### src/rtl/life_game_pkg.sv
// Shared grid constants and the frame-fill FSM state type.
package life_game_pkg;

    localparam int GRID_COLS = 32;
    localparam int GRID_ROWS = 24;
    localparam int X_W       = 5;
    localparam int Y_W       = 5;
    localparam int COLOR_W   = 8;
    localparam int ADDR_W    = X_W + Y_W;

    typedef enum logic [1:0] {
        IDLE,
        ISSUE,
        WRITE,
        DONE
    } fill_state_t;

endpackage

### src/rtl/cell_index_counter.sv
// Raster-order x/y cell counter with column wrap and a last-cell flag.
module cell_index_counter #(
    parameter int COLS = 32,
    parameter int ROWS = 24,
    parameter int X_W  = 5,
    parameter int Y_W  = 5
) (
    input  logic           clk,
    input  logic           reset,
    input  logic           clear,
    input  logic           advance,
    output logic [X_W-1:0] x,
    output logic [Y_W-1:0] y,
    output logic           last
);

    localparam logic [X_W-1:0] X_LAST = X_W'(COLS - 1);
    localparam logic [Y_W-1:0] Y_LAST = Y_W'(ROWS - 1);

    assign last = (x == X_LAST) && (y == Y_LAST);

    always_ff @(posedge clk) begin
        if (reset || clear) begin
            x <= '0;
            y <= '0;
        end else if (advance) begin
            if (x == X_LAST) begin
                x <= '0;
                y <= (y == Y_LAST) ? '0 : y + 1'b1;
            end else begin
                x <= x + 1'b1;
            end
        end
    end

endmodule

### src/rtl/color_fill_sequencer.sv
// Walks the cell grid once per start, fetching each cell's color and writing it to the frame buffer.
module color_fill_sequencer
    import life_game_pkg::*;
#(
    parameter int GRID_COLS = life_game_pkg::GRID_COLS,
    parameter int GRID_ROWS = life_game_pkg::GRID_ROWS,
    parameter int X_W       = life_game_pkg::X_W,
    parameter int Y_W       = life_game_pkg::Y_W,
    parameter int COLOR_W   = life_game_pkg::COLOR_W
) (
    input  logic               clk,
    input  logic               reset,
    input  logic               start,
    input  logic               abort,
    output logic [X_W-1:0]     x_index,
    output logic [Y_W-1:0]     y_index,
    input  logic [COLOR_W-1:0] color,
    output logic               wr_en,
    output logic [X_W+Y_W-1:0] wr_addr,
    output logic [COLOR_W-1:0] wr_data,
    input  logic               wr_ready,
    output logic               busy,
    output logic               done
);

    fill_state_t state, state_next;
    logic        idx_clear;
    logic        idx_advance;
    logic        idx_last;
    logic        load;

    cell_index_counter #(
        .COLS (GRID_COLS),
        .ROWS (GRID_ROWS),
        .X_W  (X_W),
        .Y_W  (Y_W)
    ) u_index (
        .clk     (clk),
        .reset   (reset),
        .clear   (idx_clear),
        .advance (idx_advance),
        .x       (x_index),
        .y       (y_index),
        .last    (idx_last)
    );

    always_ff @(posedge clk) begin
        if (reset) begin
            state <= IDLE;
        end else begin
            state <= state_next;
        end
    end

    always_comb begin
        state_next  = state;
        idx_clear   = 1'b0;
        idx_advance = 1'b0;
        load        = 1'b0;
        case (state)
            IDLE: begin
                if (start && !abort) begin
                    state_next = ISSUE;
                end
            end
            ISSUE: begin
                load       = 1'b1;
                state_next = WRITE;
            end
            WRITE: begin
                if (wr_ready) begin
                    if (idx_last) begin
                        state_next = DONE;
                    end else begin
                        idx_advance = 1'b1;
                        state_next  = ISSUE;
                    end
                end
            end
            DONE: begin
                idx_clear  = 1'b1;
                state_next = IDLE;
            end
            default: state_next = IDLE;
        endcase
        // Abort wins over everything the current state wanted to do.
        if (abort && state != IDLE) begin
            state_next  = IDLE;
            idx_clear   = 1'b1;
            idx_advance = 1'b0;
            load        = 1'b0;
        end
    end

    always_ff @(posedge clk) begin
        if (reset) begin
            wr_addr <= '0;
            wr_data <= '0;
        end else if (load) begin
            wr_addr <= {y_index, x_index};
            wr_data <= color;
        end
    end

    assign wr_en = (state == WRITE);
    assign busy  = (state != IDLE);
    assign done  = (state == DONE);

endmodule
### config.mk
export PLATFORM = ihp-sg13g2
export DESIGN_NAME = color_fill_sequencer
export DESIGN_NICKNAME = d
export VERILOG_FILES = /design/src/rtl/life_game_pkg.sv /design/src/rtl/cell_index_counter.sv /design/src/rtl/color_fill_sequencer.sv
export SDC_FILE = /design/constraint.sdc
export NUM_CORES = 1
export LEC_CHECK = 0
export BUFFER_PORTS_ARGS = -buffer_cell sg13g2_buf_2
export CAP_MARGIN = 0
export CORE_MARGIN = 35
export CORE_UTILIZATION = 30
export DETAILED_ROUTE_END_ITERATION = 7
export GPL_TIMING_DRIVEN = 1
export HOLD_SLACK_MARGIN = 0.12
export PLACE_DENSITY = 0.56
export SLEW_MARGIN = 40
export SYNTH_ARGS = -nofsm -noshare
export SYNTH_HDL_FRONTEND = slang
export SYNTH_SLANG_ARGS = --single-unit
### constraint.sdc
create_clock -name clk -period 1.7 [get_ports clk]
set_clock_uncertainty 0.05 [all_clocks]
set_input_delay 0.085 -clock clk [delete_from_list [all_inputs] [get_ports clk]]
set_output_delay 0.085 -clock clk [all_outputs]
set_load 0.01 [all_outputs]
* After elaboration in Yosys (flattened, before gate mapping)
Cells that the tools add are included. W data, S select, Z words.
Cells by class: add/subtract/negate cells 2, equality and inequality tests 7, mux-type cells 14, reductions and logical operators 10
Operators with widths (count):
- $add A5 B1 Y5 const B | 2
- $eq A5 B5 Y1 const B | 2
- $mux W5 | 2
- $mux W1 | 8
- $pmux W2 S4 | 1
- $mux W2 | 3
- $eq A2 B2 Y1 const B | 2
- $reduce_and A2 Y1 | 2
- $logic_and A1 B1 Y1 | 3
- $eq A2 B1 Y1 const B | 1
- $logic_not A2 Y1 | 1
- $ne A2 B1 Y1 const B | 1
- $ne A2 B2 Y1 const B | 1
- $reduce_bool A2 Y1 | 1
- $reduce_or A2 Y1 | 1
- $logic_not A1 Y1 | 1
- $logic_or A1 B1 Y1 | 1
Storage, ports and cells: bits in registers 30, input port bits 13, output and inout port bits 31, word-level logic and storage cells 38

* Logic depth before layout (Yosys ltp)
Gate-level depths: netlist (run 1).
depth after elaboration 7, depth in mapped cells 6, depth with buffers taken out 4

* Hierarchy
From an unflattened synthesis (run 1), not the netlist that was laid out.
Unflattened totals: cells, all modules 151, area total of the unflattened synthesis 2839.5 um^2
Modules (own cells, without submodules):
- color_fill_sequencer | instances 1, cells an instance 97, area an instance 1905.1 um^2, sequential area each 979.8 um^2
- cell_index_counter | instances 1, cells an instance 54, area an instance 934.4 um^2, sequential area each 489.9 um^2

* Least setup slack after synthesis (run 1)
Ideal clock, no wire load.
kind register -> register, start register u_index.y[1], end register u_index.x[1], library setup time 0.125 ns, arrival 0.895 ns, data required time 1.525 ns, slack 0.630 ns, cell stages (with the launch flop) 5, path buffers 0, period minus slack after synthesis 1.070 ns, cells stage by stage dfrbpq_1 > nand3_1 > nor4_2 > or3_1 > a21oi_2
On the way: cells in the longest elaborated chain, start to end 6
RTL lines:
- start, declared | line cell_index_counter.sv:13 | output logic [Y_W-1:0] y,
- start signal, assigned | line cell_index_counter.sv:29 | y <= (y == Y_LAST) ? '0 : y + 1'b1;
- $eq A5 B5 Y1 | line cell_index_counter.sv:20 | assign last = (x == X_LAST) && (y == Y_LAST);
- $logic_and A1 B1 Y1 | line cell_index_counter.sv:20
- $mux W1 | line color_fill_sequencer.sv:72 | if (idx_last) begin
- $mux W1 | line color_fill_sequencer.sv:71 | if (wr_ready) begin
- $mux W1 | line color_fill_sequencer.sv:60 | case (state)
- $mux W1 | line color_fill_sequencer.sv:87 | if (abort && state != IDLE) begin
- end signal, assigned | line cell_index_counter.sv:31 | x <= x + 1'b1;
- end, declared | line cell_index_counter.sv:12 | output logic [X_W-1:0] x,
No other way between the ends. A chain may end at the register's enable or synchronous reset.

* Worst setup path in the final report (run 1)
start register u_index.y[2], end register state[1]
On the way: cells in the longest elaborated chain, start to end 5
RTL lines:
- $eq A5 B5 Y1 | line cell_index_counter.sv:20
- $logic_and A1 B1 Y1 | line cell_index_counter.sv:20
- $mux W2 | line color_fill_sequencer.sv:72
- $mux W2 | line color_fill_sequencer.sv:71
- $pmux W2 S4 | line color_fill_sequencer.sv:60
- end signal, assigned | line color_fill_sequencer.sv:51 | state <= state_next;
- end, declared | line color_fill_sequencer.sv:26 | fill_state_t state, state_next;
No other way between the ends. The select of a mux whose other input is x is not followed.

==> impl_metrics.env, run 1 <==
export IMPL_outcome="finished clean"
export IMPL_syn_area_um2=2670
export IMPL_maxCapViolations=0
export IMPL_n_antenna_cell=0
export IMPL_die_w_um=164
export IMPL_startpoint="u_index.y[2]$_SDFFE_PP0P_"
export IMPL_min_from="wr_ready"
export IMPL_num_rows=24
export IMPL_end_kind="register"
export IMPL_finalSetupViolations=0
export IMPL_taps=0
export IMPL_arrival_ns=1.59
export IMPL_worst_setup_path_type="reg -> reg"
export IMPL_totalPowerFinal_w=0.00139
export IMPL_port_buffers=43
export IMPL_boundaryPins=44
export IMPL_cts_tree="done"
export IMPL_post_route_period_util=0.908
export IMPL_maxClockFrequency_ghz=0.648
export IMPL_crit_path_start_kind="register"
export IMPL_ys_seq_area_frac=0.551
export IMPL_synthTopCellsByArea="dfrbpq_1 (55%), nand2_1 (12%), a21oi_1 (9.5%)"
export IMPL_post_route_min_period_ns=1.54
export IMPL_p_leak_nw=320
export IMPL_ir_drop_mv=2.22
export IMPL_fp_coreArea_um2=8530
export IMPL_synth_cells=166
export IMPL_via_count=1333
export IMPL_tightest_slew_ns=0.299
export IMPL_synth_common_cells="nand2_1 (44), dfrbpq_1 (30), a21oi_1 (28)"
export IMPL_synth_most_common_cell="nand2_1"
export IMPL_die_y_um=164
export IMPL_layout_nets=275
export IMPL_drive_above_1_share=0.210
export IMPL_synth_top_area_cell="dfrbpq_1"
export IMPL_via_per_inst=5.09
export IMPL_power_density_nw_per_um2=386
export IMPL_cts_setup_buffers=0
export IMPL_hold_class="in -> reg"
export IMPL_drtIter0Drc=35
export IMPL_final_antenna_net_count=0
export IMPL_drc=0
export IMPL_rsz0062_at_grt="no"
export IMPL_avgSynthCellArea_um2=16.1
export IMPL_cts_sinks=30
export IMPL_worstPathMaxFanout=6
export IMPL_grt_max_degree=9
export IMPL_synth_main_ff_cell="dfrbpq_1"
export IMPL_grt_first_pass_wirelength_um=9050
export IMPL_antenna_found_initial=0
export IMPL_slew_limit_headroom=0.881
export IMPL_tns_ns=0
export IMPL_hpwlAfterDp_um=4890
export IMPL_syn2layout_area_growth_pct=35.1
export IMPL_grt_usage=0.0314
export IMPL_clk_path_buf_depth=2
export IMPL_synth_distinct_cells=24
export IMPL_start_util=0.312
export IMPL_htreeDepth=3
export IMPL_setup_ws_ns=0.157
export IMPL_ys_warn_count=1
export IMPL_finalHoldViolCount=0
export IMPL_drv_fanout=0
export IMPL_wirelength_um=6060
export IMPL_synth_seq_cells=30
export IMPL_worstPathRequired_ns=1.75
export IMPL_gp_congestion=0.512
export IMPL_cts_buffers=9
export IMPL_design_die_area_um2=27000
export IMPL_clock_latency_ns=0.21
export IMPL_cts_root_buf="buf_4"
export IMPL_grt_pass1_vias=1367
export IMPL_synth_top_area_share=0.551
export IMPL_grt_remaining_overflow=0
export IMPL_wire_per_inst_um=23.1
export IMPL_place_ws_ns=0.508
export IMPL_drv_slew=0
export IMPL_clk_pin_slew_worst_paths_ns=0.04
export IMPL_ctsResizeCount=0
export IMPL_firstDrtPassIters=4
export IMPL_r2r_start="u_index.y[2]$_SDFFE_PP0P_"
-- layout make-up --
class                           instances  area, µm²
Fill cell                             551       4930
Sequential cell                        30       1470
Multi-Input combinational cell        121       1080
Timing Repair Buffer                   64        660
Tie cell                               30        218
Clock buffer                            9        131
Inverter                                6       32.7
Clock inverter                          2       10.9
-- sequential cells by signal, summed over array words and instances, names as in the netlist --
register   cells
state          2
u_index.x      5
u_index.y      5
wr_addr       10
wr_data        8
-- metrics by stage --
stage / cells / hold WS [ns] / util / instance area (µm²)
2_1_floorplan: 195 / 0.141 / - / 2880
3_3_place_gp: 238 / 0.208 / 0.381 / 3250
3_5_place_dp: 238 / 0.216 / 0.381 / 3250
4_1_cts: 262 / 0.177 / 0.422 / 3600
5_1_grt: 262 / 0.202 / 0.422 / 3600
6_report: 262 / 0.182 / 0.422 / 3600
-- timing repair --
item,CTS,global route
hold buffers,13,0
endpoints found under the setup margin,0,1
endpoints found under the hold margin,14,0
-- routing by layer --
| layer | routed length, µm | GRT usage | up-vias |
|---|---|---|---|
| Metal5 | 0 | 0 | - |
| Metal4 | 18 | 0 | 0 |
| Metal3 | 2770 | 0.0507 | 11 |
| Metal2 | 3270 | 0.0777 | 574 |
| Metal1 | - | - | 748 |
-- report_power, final --
group | switching [W] | total, W | internal (W)
Combinational | 0.0000337 | 0.0000665 | 0.0000328
Clock | 0.000165 | 0.000362 | 0.000197
Sequential | 0.00000244 | 0.000963 | 0.000961
-- layout by cell type (no fill, tap or decap) --
master,Yosys,routed
or2_1,5,5
a21o_1,2,2
nor2b_1,1,1
nor4_2,1,1
tiehi,1,30
o21ai_1,9,9
or4_1,5,5
and2_1,2,2
buf_2,2,43
a21oi_2,1,1
a21oi_1,28,28
dfrbpq_1,30,30
nor3_1,7,7
inv_1,6,8
dlygate4sd3_1,0,13
nand2_1,44,44
nand3_1,3,3
nand2b_1,2,2
nor4_1,2,2
nand4_1,1,1
nor2_2,1,1
nor2_1,4,4
or3_1,3,3
buf_4,2,9
buf_1,4,8
-- final timing paths --
path / cells after the start / slack (ns) / endpoint
max: 5 / 0.16 / state[1]$_SDFFE_PP0P_
min: 5 / 0.18 / u_index.x[4]$_SDFFE_PP0P_
max reg2reg: 5 / 0.16 / state[1]$_SDFFE_PP0P_
min reg2reg: 2 / 0.25 / wr_addr[7]$_SDFFE_PP0P_
-- cell families after synthesis --
kind of cell,count (synthesis),share of synthesized area
simple gates,81,0.265
compound gates,40,0.141
flops,30,0.551
buf+inv,14,0.0408
other cells,1,0.00272
-- worst max-delay path, stage by stage (launching register included) --
cell and delay (ns):
dfrbpq_1 0.23, nand3_1 0.26, nor4_2 0.29, o21ai_1 0.12
a21oi_1 0.09, dlygate4sd3_1 0.38
No activity file was read; power rests on OpenSTA's default activity.
==> run 2, diff against run 1 <==
==> constraint.sdc (replaced) <==
create_clock -name clk -period 1.95 [get_ports clk]
set_clock_uncertainty 0.05 [all_clocks]
set_input_delay 0.0975 -clock clk [delete_from_list [all_inputs] [get_ports clk]]
set_output_delay 0.0975 -clock clk [all_outputs]
set_load 0.01 [all_outputs]
==> impl_metrics.env, run 2 (same netlist as run 1, synthesis figures left out) <==
export IMPL_hold_class="reg -> reg"
export IMPL_finalHoldViolCount=0
export IMPL_firstDrtPassIters=3
export IMPL_reg_largest_list="wr_addr x10, wr_data x8"
export IMPL_clock_latency_ns=0.21
export IMPL_final_antenna_net_count=0
export IMPL_final_cell_mix="nand2_1 (44), buf_2 (43), dfrbpq_1 (30), tiehi (30), a21oi_1 (28)"
export IMPL_n_antenna_cell=0
export IMPL_drive_above_1_share=0.210
export IMPL_drc=0
export IMPL_crit_path_start_kind="primary input"
export IMPL_die_y_um=164
export IMPL_power_density_nw_per_um2=335
export IMPL_start_util=0.312
export IMPL_grt_remaining_overflow=0
export IMPL_grt_usage=0.0313
export IMPL_cts_sinks=30
export IMPL_rsz0062_at_grt="no"
export IMPL_setup_ws_ns=0.705
export IMPL_drv_fanout=0
export IMPL_antenna_found_initial=0
export IMPL_via_count=1316
export IMPL_via_per_inst=5.02
export IMPL_cts_root_buf="buf_4"
export IMPL_maxClockFrequency_ghz=0.803
export IMPL_place_ws_ns=0.786
export IMPL_clk_path_buf_depth=2
export IMPL_cts_buffers=9
export IMPL_finalSetupViolations=0
export IMPL_wire_per_inst_um=22.9
export IMPL_clk_pin_slew_worst_paths_ns=0.04
export IMPL_worstPathMaxFanout=7
export IMPL_arrival_ns=1.28
export IMPL_grt_first_pass_wirelength_um=9120
export IMPL_syn2layout_area_growth_pct=35.4
export IMPL_drv_slew=0
export IMPL_grt_max_degree=9
export IMPL_port_buffers=43
export IMPL_r2r_start="state[1]$_SDFFE_PP0P_"
export IMPL_worstPathRequired_ns=1.99
export IMPL_boundaryPins=44
export IMPL_design_die_area_um2=27000
export IMPL_hpwlAfterDp_um=4890
export IMPL_largest_register="wr_addr"
export IMPL_post_route_period_util=0.638
export IMPL_fillers=544
export IMPL_worst_setup_path_type="in -> reg"
export IMPL_startpoint="abort"
export IMPL_slew_limit_headroom=0.893
export IMPL_tns_ns=0
export IMPL_tightest_slew_ns=0.269
export IMPL_gp_congestion=0.515
export IMPL_drtIter0Drc=44
export IMPL_p_leak_nw=320
export IMPL_grt_pass1_vias=1421
export IMPL_cts_tree="done"
export IMPL_die_w_um=164
export IMPL_num_rows=24
export IMPL_htreeDepth=3
export IMPL_cts_setup_buffers=0
export IMPL_post_route_min_period_ns=1.24
export IMPL_wirelength_um=5990
export IMPL_end_kind="register"
export IMPL_maxCapViolations=0
export IMPL_layout_nets=275
export IMPL_taps=0
export IMPL_min_from="wr_addr[5]$_SDFFE_PP0P_"
export IMPL_fp_coreArea_um2=8530
export IMPL_seqCellArea_um2=1470
export IMPL_outcome="finished clean"
export IMPL_multiInputGateArea_um2=1080
export IMPL_largest_reg_flops=10
export IMPL_ir_drop_mv=2.48
export IMPL_final_common_cell="nand2_1"
[run 2: cell count changes in the layout (fill, tap and decap cells not counted), sizes merged]
cell | previous run | this run
buf | 60 | 59
dlygate4sd3 | 13 | 14
[run 2: area by class of cell]
type,instances,share of cell area
clock buffers,9,0.0362
clock inverters,2,0.00301
flip-flops and latches,30,0.407
inverters,6,0.00904
repair buffers,64,0.185
multi-input cells,121,0.299
tie cells,30,0.0603
[run 2: report_power, final]
part / internal [W] / total, W / switching [W]
Combinational: 0.0000290 / 0.0000584 / 0.0000294
Sequential: 0.000837 / 0.000840 / 0.00000215
Clock: 0.000171 / 0.000314 / 0.000142
[run 2: metrics by stage]
| step | utilization | instance area [µm²] | cells | hold slack, ns | total power (W) |
|---|---|---|---|---|---|
| final | 0.423 | 3610 | 262 | 0.249 | 0.00121 |
| after global routing | 0.423 | 3610 | 262 | 0.269 | 0.00126 |
| after CTS | 0.423 | 3610 | 262 | 0.254 | 0.00123 |
| after detailed placement | 0.380 | 3240 | 237 | 0.228 | 0.000891 |
| after global placement | 0.380 | 3240 | 237 | 0.226 | 0.000892 |
| after floorplan | - | 2880 | 195 | 0.153 | 0.000873 |
[run 2: timing repair]
item                                   4_1_cts  5_1_grt
endpoints found under the hold margin       12        0
hold buffers                                14        0
resized for setup                            0        0
[run 2: per-layer routing]
metal	wire length [µm]	global-route usage	vias to the layer above
Metal5	0	0	-
Metal4	0	0	0
Metal3	2740	0.0525	0
Metal2	3250	0.0750	565
Metal1	-	-	751
[run 2: worst paths after layout]
| path | end | slack (ns) | depth (start not counted) |
|---|---|---|---|
| min | wr_addr[5]$_SDFFE_PP0P_ | 0.25 | 2 |
| min reg2reg | wr_addr[5]$_SDFFE_PP0P_ | 0.25 | 2 |
| max | u_index.y[3]$_SDFFE_PP0P_ | 0.71 | 6 |
| max reg2reg | wr_addr[0]$_SDFFE_PP0P_ | 0.76 | 5 |
[run 2: worst max-delay path: stages]
cell	delay, ns
dlygate4sd3_1	0.36
buf_2	0.10
or2_1	0.18
or4_1	0.31
or4_1	0.18
a21oi_1	0.06
==> run 3, diff against run 2 <==
==> constraint.sdc (replaced) <==
create_clock -name clk -period 1.25 [get_ports clk]
set_clock_uncertainty 0.05 [all_clocks]
set_input_delay 0.0625 -clock clk [delete_from_list [all_inputs] [get_ports clk]]
set_output_delay 0.0625 -clock clk [all_outputs]
set_load 0.01 [all_outputs]
==> impl_metrics.env, run 3 (same netlist as run 1, synthesis figures left out) <==
export IMPL_outcome="finished clean"
export IMPL_drc=0
export IMPL_n_antenna_cell=0
export IMPL_tns_ns=0
export IMPL_crit_path_start_kind="primary input"
export IMPL_rsz0062_at_grt="no"
export IMPL_hold_class="reg -> reg"
export IMPL_drv_fanout=0
export IMPL_die_w_um=164
export IMPL_cp_common_cell="or4_1"
export IMPL_reg2reg_slack_ns=0.13
export IMPL_reg_largest_list="wr_addr x10, wr_data x8"
export IMPL_worst_setup_path_type="in -> reg"
export IMPL_maxClockFrequency_ghz=0.847
export IMPL_fp_coreArea_um2=8530
export IMPL_p_leak_nw=321
export IMPL_syn2layout_area_growth_pct=36.1
export IMPL_cts_sinks=30
export IMPL_cts_root_buf="buf_4"
export IMPL_maxCapViolations=0
export IMPL_htreeDepth=3
export IMPL_grt_first_pass_wirelength_um=9270
export IMPL_grt_pass1_vias=1371
export IMPL_end_kind="register"
export IMPL_clock_latency_ns=0.22
export IMPL_setup_ws_ns=0.0697
export IMPL_via_count=1322
export IMPL_antenna_found_initial=0
export IMPL_boundaryPins=44
export IMPL_gp_congestion=0.515
export IMPL_hpwlAfterDp_um=5060
export IMPL_wire_per_inst_um=23.9
export IMPL_metal2_length_um=3480
export IMPL_wl_metal4_um=44
export IMPL_largest_reg_flops=10
export IMPL_clk_path_buf_depth=2
export IMPL_crit_chain="dlygate4sd3_1, buf_2, or2_1, or4_1, or4_1, a21oi_1"
export IMPL_final_antenna_net_count=0
export IMPL_start_util=0.312
export IMPL_ir_drop_mv=15.2
export IMPL_port_buffers=43
export IMPL_drive_above_1_share=0.215
export IMPL_cts_tree="done"
export IMPL_max_stage_delay_ns=0.36
export IMPL_critPathSlowestCell="dlygate4sd3_1"
export IMPL_ctsResizeCount=0
export IMPL_holdWs_ns=0.246
export IMPL_arrival_ns=1.22
export IMPL_wirelength_um=6340
export IMPL_design_die_area_um2=27000
export IMPL_place_ws_ns=0.144
export IMPL_grt_remaining_overflow=0
export IMPL_worstPathMaxFanout=7
export IMPL_largest_register="wr_addr"
export IMPL_layout_nets=278
export IMPL_final_common_cell="buf_2"
export IMPL_finalSetupViolations=0
export IMPL_post_route_period_util=0.944
export IMPL_cts_buffers=9
export IMPL_slew_limit_headroom=0.878
export IMPL_via_per_inst=4.99
export IMPL_wl_metal3_um=2820
export IMPL_post_route_min_period_ns=1.18
export IMPL_clk_pin_slew_worst_paths_ns=0.04
export IMPL_drv_slew=0
export IMPL_taps=0
export IMPL_drtIter0Drc=50
export IMPL_grt_max_degree=9
export IMPL_worstPathRequired_ns=1.29
export IMPL_finalHoldViolCount=0
export IMPL_grt_usage=0.0327
export IMPL_power_density_nw_per_um2=524
export IMPL_firstDrtPassIters=4
export IMPL_tightest_slew_ns=0.305
export IMPL_final_cell_mix="buf_2 (45), nand2_1 (44), dfrbpq_1 (30), tiehi (30), a21oi_1 (28)"
export IMPL_die_y_um=164
export IMPL_num_rows=24
run 3: layout make-up:
class | count | area [µm²]
Fill cell | 531 | 4910
Sequential cell | 30 | 1470
Multi-Input combinational cell | 121 | 1080
Timing Repair Buffer | 67 | 686
Tie cell | 30 | 218
Clock buffer | 9 | 131
Inverter | 6 | 32.7
Clock inverter | 2 | 10.9
run 3: worst max-delay path, delay by kind of cell:
kind | cells | cell delay [ns]
simple gates | 3 | 0.64
buf+inv | 2 | 0.46
compound gates | 1 | 0.06
run 3: layer usage:
metal / part of all wire / track usage / vias up
Metal3: 0.44 / 0.0528 / 8
Metal5: 0 / 0 / -
Metal4: 0.0069 / 0 / 0
Metal2: 0.55 / 0.0810 / 558
Metal1: - / - / 756
run 3: what timing repair did:
action | 4_1_cts | 5_1_grt
hold buffers | 13 | 0
setup buffers | 0 | 0
hold endpoints to repair | 15 | 0
setup endpoints to repair | 0 | 0
run 3: path summary, 6_finish.rpt:
path	from	end	cells past startpoint
setup / recovery	abort	u_index.y[3]$_SDFFE_PP0P_	6
hold / removal	wr_addr[8]$_SDFFE_PP0P_	wr_addr[8]$_SDFFE_PP0P_	2
setup reg to reg	state[0]$_SDFFE_PP0P_	u_index.y[3]$_SDFFE_PP0P_	4
hold reg to reg	wr_addr[8]$_SDFFE_PP0P_	wr_addr[8]$_SDFFE_PP0P_	2
run 3: through the flow:
stage	utilization	instances	total power, W	instance area (µm²)
final	0.425	265	0.00190	3630
after global routing	0.425	265	0.00198	3630
after CTS	0.425	265	0.00193	3630
after detailed placement	0.384	241	0.00139	3270
after global placement	0.384	241	0.00139	3270
after floorplan	-	195	0.00136	2880
run 3: where the power goes:
| part | total, W | internal [W] | switching (W) |
|---|---|---|---|
| combinational | 0.0000922 | 0.0000456 | 0.0000466 |
| sequential | 0.00131 | 0.00131 | 0.00000325 |
| clock | 0.000501 | 0.000267 | 0.000233 |
| total | 0.00190 | 0.00162 | 0.000283 |
